### src/rtl/bus_pkg.sv
// bus_pkg: shared FSM states, ID width and destination-ID extraction for the bus arbiter
package bus_pkg;
    localparam int ID_W = 8;
    localparam int PKT_MAX = 1024;
    typedef enum logic [1:0] {IDLE, DELIVER, WAIT} bus_state_e;
    function automatic logic [ID_W-1:0] id_of(input logic [PKT_MAX-1:0] pkt, input int sz);
        return pkt[sz-1 -: ID_W];
    endfunction
endpackage

### src/rtl/bs_rbtr_lane.sv
// bs_rbtr_lane: one bus's round-robin grant FSM, packet register and destination decoder
module bs_rbtr_lane
    import bus_pkg::*;
#(
    parameter int drvrs = 4,
    parameter int pckg_sz = 16,
    parameter logic [ID_W-1:0] broadcast = {ID_W{1'b1}}
) (
    input  logic                            clk,
    input  logic                            reset,
    input  logic [drvrs-1:0]                pndng,
    input  logic [drvrs-1:0][pckg_sz-1:0]   D_pop,
    output logic [drvrs-1:0]                pop,
    output logic [drvrs-1:0]                push,
    output logic [drvrs-1:0][pckg_sz-1:0]   D_push
);
    localparam int PW = $clog2(drvrs);
    bus_state_e state, state_d;
    logic [PW-1:0] last_grant, lg_d, src, src_d, sel, cand;
    logic [pckg_sz-1:0] pkt, pkt_d;
    logic [drvrs-1:0] pop_d, push_d;
    logic [ID_W-1:0] id;
    assign id = id_of(PKT_MAX'(pkt), pckg_sz);
    assign D_push = {drvrs{pkt}};
    // Scan from last_grant+drvrs down to last_grant+1 so the nearest pending device wins
    always_comb begin
        sel = last_grant;
        cand = last_grant;
        for (int k = drvrs; k >= 1; k--) begin
            cand = PW'((int'(last_grant) + k) % drvrs);
            if (pndng[cand]) sel = cand;
        end
    end
    always_comb begin
        state_d = state;
        pop_d = '0;
        push_d = '0;
        pkt_d = pkt;
        lg_d = last_grant;
        src_d = src;
        case (state)
            IDLE: if (|pndng) begin
                pop_d[sel] = 1'b1;
                pkt_d = D_pop[sel];
                lg_d = sel;
                src_d = sel;
                state_d = DELIVER;
            end
            DELIVER: begin
                for (int j = 0; j < drvrs; j++)
                    push_d[j] = (id == broadcast) ? (PW'(j) != src) : (id == ID_W'(j));
                state_d = WAIT;
            end
            default: state_d = IDLE;
        endcase
    end
    always_ff @(posedge clk or negedge reset) begin
        if (!reset) begin
            state <= IDLE;
            pop <= '0;
            push <= '0;
            pkt <= '0;
            last_grant <= PW'(drvrs - 1);
            src <= '0;
        end else begin
            state <= state_d;
            pop <= pop_d;
            push <= push_d;
            pkt <= pkt_d;
            last_grant <= lg_d;
            src <= src_d;
        end
    end
endmodule

### src/rtl/bs_gnrtr_n_rbtr.sv
// bs_gnrtr_n_rbtr: bus generator and arbiter, one independent arbitration lane per bus
module bs_gnrtr_n_rbtr
    import bus_pkg::*;
#(
    parameter int bits = 1,
    parameter int drvrs = 4,
    parameter int pckg_sz = 16,
    parameter logic [ID_W-1:0] broadcast = {8{1'b1}}
) (
    input  logic                                    clk,
    input  logic                                    reset,
    input  logic [bits-1:0][drvrs-1:0]              pndng,
    input  logic [bits-1:0][drvrs-1:0][pckg_sz-1:0] D_pop,
    output logic [bits-1:0][drvrs-1:0]              pop,
    output logic [bits-1:0][drvrs-1:0]              push,
    output logic [bits-1:0][drvrs-1:0][pckg_sz-1:0] D_push
);
    for (genvar i = 0; i < bits; i++) begin : g_lane
        bs_rbtr_lane #(
            .drvrs(drvrs),
            .pckg_sz(pckg_sz),
            .broadcast(broadcast)
        ) u_lane (
            .clk(clk),
            .reset(reset),
            .pndng(pndng[i]),
            .D_pop(D_pop[i]),
            .pop(pop[i]),
            .push(push[i]),
            .D_push(D_push[i])
        );
    end
endmodule

### config.mk
export PLATFORM = asap7
export DESIGN_NAME = bs_gnrtr_n_rbtr
export DESIGN_NICKNAME = d
export VERILOG_FILES = /design/src/rtl/bus_pkg.sv /design/src/rtl/bs_rbtr_lane.sv /design/src/rtl/bs_gnrtr_n_rbtr.sv
export SDC_FILE = /design/constraint.sdc
export NUM_CORES = 1
export LEC_CHECK = 0
export BUFFER_PORTS_ARGS = -buffer_cell BUFx2_ASAP7_75t_R
export CAP_MARGIN = 20
export CELL_PAD_IN_SITES_DETAIL_PLACEMENT = 0
export CELL_PAD_IN_SITES_GLOBAL_PLACEMENT = 2
export CORE_MARGIN = 1
export CORE_UTILIZATION = 27
export CORNER = WC
export CTS_BUF_LIST = BUFx4_ASAP7_75t_R
export CTS_CLUSTER_SIZE = 8
export DETAILED_ROUTE_END_ITERATION = 10
export GPL_TIMING_DRIVEN = 0
export PLACE_DENSITY = 0.88
export SETUP_SLACK_MARGIN = 40.0
export SLEW_MARGIN = 20
export SYNTH_ARGS = -nofsm -noshare
export SYNTH_HDL_FRONTEND = slang
export SYNTH_SLANG_ARGS = --single-unit
### constraint.sdc
# times in ps, capacitances in fF
create_clock -name clk -period 500 [get_ports clk]
set_clock_uncertainty 15 [all_clocks]
set_input_delay 50 -clock clk [delete_from_list [all_inputs] [get_ports clk]]
set_output_delay 50 -clock clk [all_outputs]
set_load 0.5 [all_outputs]
==> impl_results.md, run 1 <==
* Num ports at 142
* Die W at 13.08 um
* Crit share post-route at 91.59%
* Worst-skew pair later-pin latency at 78 ps
* Main flop type after synthesis: DFFASRHQNx1
* RePlAce Congestion at 0.5417
* Adder-cell share of the synthesized area at 0%
* Share of cells above drive strength 1 at 67.12%
* Final setup margin at 42.03 ps
* Worst reg2reg endpoint: g_lane[0].u_lane.pkt[10]
* Core area at 119.0 um^2
* Simple-gate share of the synthesized area at 15.61%
* CP top delay family: compound AO/OA/AOI/OAI gates
* Seq/Total Area, Yosys at 34.30%
* Worst relative slew slack at 31.72%
* Total Routing Usage GR at 6.549%
* Bufs and invs on worst path at 2
* HPWL after DPL at 781.8 um
* Fin. Hold Viols at 0
* Setup TNS at 0 ps
* Synthesis-to-layout area growth at 45.29%
* First-pass GRT wire length at 1.393 mm
* Max Cap Viol at 0
* Placed Instances at 513
* Max FO, Critical Path at 10
* Reg2Reg Setup Slack at 42 ps
* Place WS at 17.20 ps
* Cell area after synthesis at 33.16 um^2
* Share of the synthesized area in the top cell type at 34.30%
* Min-Delay Path Class: input port to asynchronous set/reset pin
* Area leader, netlist: DFFASRHQNx1
* Fin cells at 524
* CP Cell Sequence: NAND2x1 > OA211x2 > OR2x2 > BUFx4f > AO221x1 > OA211x2 > BUFx6f
* H-tree lvl count at 2
* Reg2reg start: g_lane[0].u_lane.last_grant[0]
* Routed via count at 3008
* Max clock buf depth at 2
* M4 wire length at 143 um
* Power Dens Cells at 10510 nW/um^2
* Largest family of logic cells by synthesized area: compound AO/OA/AOI/OAI gates
* Startpoint Class: register
* Antenna diodes at 0
* Xor/xnor share of the synthesized area at 0%
* Async SR Flop Fraction at 100.0%
* Core Rows at 40
* GRT overflow at 0
* Critical Path Most Common Cell: OA211x2
* Clk sinks at 30
* Max stage delay on crit path at 114 ps
* Mapped Avg Cell Area at 0.1261 um^2
* Die ar. at 171.1 um^2
* Largest net degree at the start of global routing at 31
* Routed Antenna Nets at 0
* Vias in the first global route at 2839
* Clock tree root buffer cell: BUFx4
* Area contributors post-synth: DFFASRHQNx1 34%, AO221x1 14%, BUFx2 12%, AND2x2 9.0%, OA211x2 7.0%
* Maximum VDD drop at 0.004079 V
* Port Buffers at 141
* WP data required at 559 ps
* Post-synthesis compound-gate area fraction at 25.33%
* Cells after Synth at 263
* Max frequency at 2.184 GHz
* Ys Warns at 1
* Clock Pin Slew Worst Setup and Hold Paths at 32 ps
* Element type at the critical path end: register
* Initial Utilization at 27.87%
* TritonCTS buffer count at 5
* Worst slew pin tran at 218.5 ps
* DR WL M3 at 368 um
* Worst Path Arrival at 516 ps
* Unique masters post-synth at 22
* CTS tree: built
* # DRC at 0
* Critical path class: register to register
* Vias per inst at 5.740
* Crit path time final at 458.0 ps
* Status: finished clean
* DRT Pass-1 Iters at 4
* RSZ-0062 raised after global routing: yes
* R2R cell count at 7
* Max-slew violations at 0
* WL/cell at 1.813 um
* Nets at 513
* Critical path's slowest cell: DFFASRHQNx1
* Total Wirelength at 950 um
* Iter 0 DRT Violations at 84
* Leak at 490.0 nW
* Synth Register Bits at 30
* DR top layer: M5
* DIE HEIGHT at 13.08 um
* Final Setup Violations at 0
* WL M2 at 353 um
-- sequential cells by signal, indices dropped and copies added (netlist names) --
name,cells
g_lane.u_lane.push,4
g_lane.u_lane.last_grant,2
g_lane.u_lane.pop,4
g_lane.u_lane.state,2
g_lane.u_lane.src,2
g_lane.u_lane.pkt,16
-- cells by family after synthesis --
logic type      count (synthesis)
flops                          30
simple gates                   56
buf+inv                       111
compound gates                 65
other cells                     1
-- worst max path at each step --
stage / start / end / cells past startpoint
2_1_floorplan: g_lane[0].u_lane.last_grant[0] / g_lane[0].u_lane.pkt[8] / 7
3_3_place_gp: g_lane[0].u_lane.last_grant[0] / g_lane[0].u_lane.pkt[10] / 7
3_5_place_dp: g_lane[0].u_lane.last_grant[0] / g_lane[0].u_lane.pkt[10] / 7
4_1_cts: g_lane[0].u_lane.last_grant[0] / g_lane[0].u_lane.pkt[10] / 7
5_1_grt: g_lane[0].u_lane.last_grant[0] / g_lane[0].u_lane.pkt[11] / 7
6_report: g_lane[0].u_lane.last_grant[0] / g_lane[0].u_lane.pkt[10] / 7
-- where the power goes --
part	leakage (nW)	internal, mW	switching, mW
Combinational	407	0.224	0.138
Clock	11.1	0.0157	0.0206
Sequential	72.2	0.0908	0.0161
Total	490	0.331	0.175
-- layer usage --
layer	up-vias	track usage (%)
M1	1172	-
M3	216	10.76
M5	0	3.180
M6	0	0
M7	-	0
M2	1537	14.41
M4	83	4.430
-- cell usage in the layout, fill, tap and decap left out, types with 8 or more instances in the layout --
master	n
OA211x2	20
OA21x2	8
DFFASRHQNx1	30
BUFx2	196
AND2x2	34
BUFx6f	12
AO221x1	32
TIEHIx1	30
INVx1	31
BUFx3	12
-- stage by stage --
stage                     utilization [%]  instance area [um^2]  hold slack [ps]  power (mW)
after CTS                           40.36                 48.01            17.93      0.5096
after floorplan                         -                 34.42           -7.842      0.3610
final                               40.49                 48.17            13.64      0.5064
after global placement              39.53                 47.04            80.39      0.4655
after global routing                40.49                 48.17            20.18      0.5314
after detailed placement            39.53                 47.04            83.22      0.4687
-- area by class of cell --
class,instances,area [um^2]
Buffer,79,6.940
Clock buffer,5,0.5103
Clock inverter,3,0.2041
Fill cell,630,70.80
Inverter,32,1.414
Multi-Input combinational cell,121,13.59
Sequential cell,30,11.37
Tap cell,80,2.333
Tie cell,30,1.312
Timing Repair Buffer,144,10.50
-- cell usage after synthesis (all sizes together), types with 3 or more instances --
library cell  number
BUF               79
AND2              34
AO221             32
INV               32
DFFASRHQN         30
OA211             20
OA21               8
AND3               5
NOR2               5
AOI21              3
OR3                3
-- what timing repair did --
action                                  in CTS  in global routing
endpoints found under the setup margin      16                 16
hold endpoints to repair                    28                  0
setup buffers                                1                  1
resized for setup                            5                  3
hold buffers                                 1                  0
pin swaps                                    1                  1
Note: power is estimated with default switching activity, not from simulation.
==> run 2: changes to the inputs <==
Settings changed: PLACE_DENSITY 0.88 to 0.9, RECOVER_POWER set to 50, SYNTH_HIERARCHICAL set to 1, SYNTH_MINIMUM_KEEP_SIZE set to 0, TNS_END_PERCENT set to 100.
==> run 2 against run 1 <==
Sequential power is 4% lower. Maximum frequency shrank 0.76%. Highest routed layer unchanged. Largest cell class unchanged. Flip-flop and latch count stayed put. Synthesized cell count is 1.5% lower. Critical path depth is 1 higher. Via count is 3.3% lower. First-iteration DRC count shrank 37%. Routed wire length decreased by 4.1%. Clock power about the same. Combinational power is 9.4% lower. Register-to-register slack got worse by 4 ps.
==> impl_results.md, run 2 <==
* Vias in the first global route at 2870 (+1.1%)
* Routed Antenna Nets at 0 (unchanged)
* H-tree lvl count at 2 (unchanged)
* Main flop type after synthesis: DFFASRHQNx1
* Clock tree root buffer cell: BUFx4
* DRT Pass-1 Iters at 3 (-1)
* Unique masters post-synth at 28 (+27%)
* Worst Path Arrival at 517 ps (about the same)
* Reg2reg start: g_lane[0].u_lane/last_grant[1]
* Leak at 496.8 nW (+1.4%)
* CP top delay family: compound AO/OA/AOI/OAI gates
* RSZ-0062 raised after global routing: yes
* Top-count cell post-synth: BUFx2
* Num ports at 142 (unchanged)
* Dpl cell area at 45.66 um^2 (-2.9%)
* Element type at the critical path end: register
* DIE HEIGHT at 12.86 um (-1.7%)
* Core area at 113.7 um^2 (-4.4%)
* Max frequency at 2.167 GHz (-0.76%)
* Cell area after synthesis at 31.84 um^2 (-4.0%)
* Min-Delay Path Class: input port to register
* First-pass GRT wire length at 1.375 mm (-1.3%)
* Area leader, netlist: DFFASRHQNx1
* Ys Warns at 33 (+32)
* Sequential cell area at 11.37 um^2 (unchanged)
* Cells after Synth at 259 (-1.5%)
* Fin. Hold Viols at 0 (unchanged)
* Startpoint Class: register
* Most common cell after layout, fill and taps aside: BUFx2
* Total Wirelength at 911 um (-4.1%)
* CTS tree: built
* Max FO, Critical Path at 10 (unchanged)
* Power Dens Cells at 9767 nW/um^2 (-7.1%)
* WP data required at 556 ps (-3 ps)
* Maximum VDD drop at 0.003180 V (-22%)
* Bufs and invs on worst path at 2 (unchanged)
* Area contributors post-synth: DFFASRHQNx1 36%, BUFx2 12%, AND2x2 6.3%, NAND2x1 6.0%, AO32x1 5.1%
* TritonCTS buffer count at 5 (unchanged)
* Post-synth top cells: 54 x BUFx2, 30 x DFFASRHQNx1, 30 x INVx1
* Total Routing Usage GR at 6.658% (+0.11 points)
* Max clock buf depth at 2 (unchanged)
* Placed Instances at 507 (-1.2%)
* Final core occ at 42.13% (+1.6 points)
* # DRC at 0 (unchanged)
* Die ar. at 165.4 um^2 (-3.4%)
* Largest net degree at the start of global routing at 31 (unchanged)
* Critical path's slowest cell: DFFASRHQNx1
* Core Rows at 39 (-2.5%)
* Antenna diodes at 0 (unchanged)
* Commonest cells after routing, fill and taps aside: 206 x BUFx2, 31 x INVx1, 30 x DFFASRHQNx1, 30 x TIEHIx1, 23 x AND2x2
* Fin cells at 533 (+1.7%)
* Fill cells at 653 (+3.7%)
* WL/cell at 1.709 um (-5.7%)
* Share of cells above drive strength 1 at 61.54% (-5.6 points)
* Max-slew violations at 0 (unchanged)
* Worst relative slew slack at 34.19% (+2.5 points)
* Port Buffers at 141 (unchanged)
* Hold Startpoint: D_pop[22]
* Mapped Avg Cell Area at 0.1229 um^2 (-2.5%)
* Crit share post-route at 92.30% (+0.70 points)
* Max Cap Viol at 0 (unchanged)
* Routed via count at 2908 (-3.3%)
* RePlAce Congestion at 0.5457 (+0.74%)
* Synth Register Bits at 30 (unchanged)
* Initial Utilization at 28.00% (+0.13 points)
* Iter 0 DRT Violations at 53 (-37%)
* Max reg flops at 16 (unchanged)
* Crit path time final at 461.5 ps (+3.513 ps)
* Largest regs: g_lane.u_lane/pkt x16, g_lane.u_lane/pop x4, g_lane.u_lane/push x4
* Status: finished clean
* Reg2Reg Setup Slack at 39 ps (-4 ps)
* Clk sinks at 30 (unchanged)
* Max stage delay on crit path at 126 ps (+13 ps)
* Die W at 12.86 um (-1.7%)
* Worst slew pin tran at 210.6 ps (-7.888 ps)
* Vias per inst at 5.456 (-5.0%)
* Nets at 524 (+2.1%)
* Async SR Flop Fraction at 100.0% (unchanged)
* Synthesis-to-layout area growth at 50.46%
* CP Cell Sequence: AND2x4 > AO21x2 > AO221x1 > BUFx6f > BUFx12f > AND2x4 > OA21x2 > AO221x1
* HPWL after DPL at 748.8 um (-4.2%)
* CP startpoint: g_lane[0].u_lane/last_grant[1]
* Worst-skew pair later-pin latency at 78 ps (about the same)
* GRT overflow at 0 (unchanged)
* Share of the synthesized area in the top cell type at 35.71% (+1.4 points)
* Post-route cell area at 47.91 um^2 (-0.54%)
* Largest Register: g_lane.u_lane/pkt
* Multi-input logic area at 14.29 um^2 (+5.1%)
* Seq/Total Area, Yosys at 35.71% (+1.4 points)
* Critical path class: register to register
* Clock Pin Slew Worst Setup and Hold Paths at 32 ps (about the same)
* Final Setup Violations at 0 (unchanged)
-- run 2: cell families (layout without fill, tap and decap cells) --
family                 Yosys count  after routing  share of synthesized area (%)
other                            1             30                         0.1374
AOI/OAI and AO/OA               64             64                          23.40
buffers and inverters           91            258                          19.51
DFF                             30             30                          35.71
and+or+nand+nor                 73             73                          21.25
-- run 2: worst min-delay path, stage by stage --
cell and delay (ps):
BUFx2 23, BUFx2 27, OAI21x1 18, AOI21x1 12
-- run 2: worst paths after layout --
kind | end | depth (start not counted)
max | g_lane[0].u_lane/pkt[4] | 8
min | g_lane[0].u_lane/pkt[6] | 4
max reg2reg | g_lane[0].u_lane/pkt[4] | 8
min reg2reg | g_lane[0].u_lane/src[0] | 1
max in group asynchronous | g_lane[0].u_lane/last_grant[0] | 2
min in group asynchronous | g_lane[0].u_lane/pop[2] | 2
-- run 2: layout make-up --
| class | instances | share of cell area (%) |
|---|---|---|
| multi-input combinational | 137 | 29.82 |
| timing repair buffer | 159 | 24.41 |
| sequential | 30 | 23.74 |
| buffer | 60 | 10.23 |
| tap | 78 | 4.747 |
| inverter | 31 | 2.830 |
| tie | 30 | 2.739 |
| clock buffer | 5 | 1.065 |
| clock inverter | 3 | 0.4260 |
-- run 2: repair_timing --
item / 4_1_cts / 5_1_grt
cloned: 1 / 0
setup buffers: 4 / 2
setup endpoints to repair: 18 / 16
hold endpoints to repair: 34 / 0
hold buffers: 11 / 0
gates resized for setup: 5 / 1
pin swaps: 2 / 0
-- run 2: where the power goes --
group          leakage, nW  internal [mW]  switching (mW)  total (mW)
logic                  415          0.183           0.145       0.329
registers             70.4         0.0877          0.0154       0.103
clock network         11.1         0.0158          0.0205      0.0363
-- run 2: layer usage --
metal  vias to the layer above  wire length (um)  global-route usage [%]
M1                        1168                 -                       -
M2                        1465               322                   13.12
M3                         213               423                   13.50
M4                          62               118                   3.915
M5                           0                47                   2.096
M6                           0                 0                       0
M7                           -                 0                       0
-- run 2: metrics by stage --
step	setup TNS, ps	setup slack, ps	hold slack (ps)	power, mW
after detailed placement	-4.302	-1.906	73.09	0.4236
after floorplan	0	40.72	-7.842	0.3194
after CTS	0	39.82	9.194	0.4708
after global routing	0	27.41	7.815	0.4927
after global placement	0	0.5631	72.36	0.4210
final	0	38.52	10.36	0.4680
==> run 3: changes to the inputs <==
Settings changed: MAX_ROUTING_LAYER set to M5.
==> run 3 against run 2 <==
Clock-buffer cell count unchanged. Global-route usage up 2.0 points. Highest routed layer unchanged. Cell count up 0.56%. Design area up 0.61%. Critical path type unchanged. Core utilization grew 0.26 points. Routed wire length unchanged.
==> impl_results.md, run 3 (synthesis results as in run 2) <==
* Share of cells above drive strength 1 at 61.79% (+0.25 points)
* Port Buffers at 141 (unchanged)
* Leak at 503.8 nW (+1.4%)
* Vias in the first global route at 2876 (+0.21%)
* Final core occ at 42.38% (+0.26 points)
* Critical path class: register to register
* Max clock buf depth at 2 (unchanged)
* Bufs and invs on worst path at 2 (unchanged)
* Crit path time final at 450.3 ps (-11.23 ps)
* Min Hold Slack at 9.355 ps (-1.009 ps)
* Routed via count at 2916 (+0.28%)
* Max-slew violations at 0 (unchanged)
* Clock tree root buffer cell: BUFx4
* # DRC at 0 (unchanged)
* Clock Pin Slew Worst Setup and Hold Paths at 33 ps (about the same)
* Status: finished clean
* CP top delay family: compound AO/OA/AOI/OAI gates
* GRT overflow at 0 (unchanged)
* Element type at the critical path end: register
* DIE HEIGHT at 12.86 um (unchanged)
* Die W at 12.86 um (unchanged)
* Crit share post-route at 90.05% (-2.2 points)
* Power Dens Cells at 9790 nW/um^2 (+0.23%)
* Most common cell after layout, fill and taps aside: BUFx2
* Max reg flops at 16 (unchanged)
* Fin. Hold Viols at 0 (unchanged)
* Worst-skew pair later-pin latency at 79 ps (about the same)
* Max FO, Critical Path at 10 (unchanged)
* Core Rows at 39 (unchanged)
* Maximum VDD drop at 0.003187 V (+0.22%)
* Initial Utilization at 28.00% (unchanged)
* Critical path's slowest cell: DFFASRHQNx1
* CP Cell Sequence: AND2x4 > AO21x2 > AO221x1 > BUFx6f > BUFx12f > AND2x4 > OA21x2 > AO221x1
* Max Cap Viol at 0 (unchanged)
* Routed Antenna Nets at 0 (unchanged)
* Num ports at 142 (unchanged)
* Fin cells at 536 (+0.56%)
* Clk sinks at 30 (unchanged)
* Final Setup Violations at 0 (unchanged)
* WP data required at 556 ps (about the same)
* Largest regs: g_lane.u_lane/pkt x16, g_lane.u_lane/pop x4, g_lane.u_lane/push x4
* Fill cells at 653 (unchanged)
* M4 wire length at 107 um (-9.3%)
* Worst relative slew slack at 32.54% (-1.7 points)
* Worst slew pin tran at 215.9 ps (+5.281 ps)
* Synthesis-to-layout area growth at 51.37%
* WL/cell at 1.700 um (-0.56%)
* Total Routing Usage GR at 8.679% (+2.0 points)
* Antenna diodes at 0 (unchanged)
* Largest Register: g_lane.u_lane/pkt
* Final setup margin at 49.74 ps (+11.23 ps)
* Nets at 527 (+0.57%)
* M2 Usage GRT at 13.45% (+0.33 points)
* Largest net degree at the start of global routing at 31 (unchanged)
* WL M2 at 334 um (+3.7%)
* Placed Instances at 507 (unchanged)
* M4 Track Usage GR at 3.552% (-0.36 points)
* Vias per inst at 5.440 (-0.29%)
* Place WS at -1.978 ps (-0.07161 ps)
* HPWL after DPL at 748.8 um (unchanged)
* Total Wirelength at 911 um (unchanged)
* H-tree lvl count at 2 (unchanged)
* DRT Pass-1 Iters at 4 (+1)
* Core area at 113.7 um^2 (unchanged)
* RSZ-0062 raised after global routing: yes
* Die ar. at 165.4 um^2 (unchanged)
* DR WL M3 at 423 um (unchanged)
* TritonCTS buffer count at 5 (unchanged)
* Max frequency at 2.221 GHz (+2.5%)
* Max stage delay on crit path at 119 ps (-8 ps)
* M3 Usage GRT at 13.57% (+0.074 points)
* Min-Delay Path Class: input port to register
* Worst Path Arrival at 506 ps (-11 ps)
* Iter 0 DRT Violations at 52 (-1.9%)
* CTS tree: built
* Commonest cells after routing, fill and taps aside: 208 x BUFx2, 31 x INVx1, 30 x DFFASRHQNx1, 30 x TIEHIx1, 23 x AND2x2
* Startpoint Class: register
* RePlAce Congestion at 0.5911 (+8.3%)
* Busiest grt layer: M3
* Setup TNS at 0 ps (unchanged)
* First-pass GRT wire length at 1.375 mm (unchanged)
==> run 3: cell count changes in the layout (fill, tap and decap cells not counted), sizes merged <==
cell and change:
BUF +3
==> run 3: power by group <==
group	switching, mW	internal, mW
registers	0.0151	0.0877
clock network	0.0206	0.0158
logic	0.146	0.186
==> run 3: routing by layer <==
metal / part of all wire, % / vias up
M1: - / 1174
M7: 0 / -
M4: 12 / 64
M3: 46 / 213
M6: 0 / 0
M5: 5.0 / 0
M2: 37 / 1465
==> run 3: timing repair <==
action,in CTS,in global routing
setup buffers,4,5
setup endpoints to repair,18,16
hold buffers,11,0
hold endpoints to repair,34,0
pin swaps,2,0
gates resized for setup,5,3
gates cloned,1,0
==> run 3: worst register-to-register path: stages (launching register included) <==
cell and delay (ps):
DFFASRHQNx1 119, AND2x4 46, AO21x2 41, AO221x1 48, BUFx6f 34, BUFx12f 33
AND2x4 29, OA21x2 34, AO221x1 45
==> run 3: layout make-up <==
type                    count  area, um^2  share of cell area (%)
plain buffers              60       4.957                   10.28
clock buffers               5      0.5103                   1.059
clock inverters             3      0.2041                  0.4235
inverters                  31       1.356                   2.813
multi-input cells         137       14.29                   29.64
flip-flops and latches     30       11.37                   23.59
well taps                  78       2.274                   4.719
tie cells                  30       1.312                   2.722
repair buffers            162       11.93                   24.74
==> run 3: final timing paths <==
path,start,to,slack [ps],cells after the start
max,g_lane[0].u_lane/last_grant[1],g_lane[0].u_lane/pkt[4],50,8
min,D_pop[22],g_lane[0].u_lane/pkt[6],9,4
max reg2reg,g_lane[0].u_lane/last_grant[1],g_lane[0].u_lane/pkt[4],50,8
min reg2reg,g_lane[0].u_lane/src[0],g_lane[0].u_lane/src[0],93,1
max in group asynchronous,reset,g_lane[0].u_lane/last_grant[0],356,2
min in group asynchronous,reset,g_lane[0].u_lane/pop[3],17,2
==> run 3: stage by stage <==
step | area (um^2) | total power, mW
final | 48.20 | 0.4719
after global routing | 48.20 | 0.4971
after CTS | 47.75 | 0.4708
after detailed placement | 45.66 | 0.4236
after global placement | 45.66 | 0.4210
after floorplan | 33.11 | 0.3194
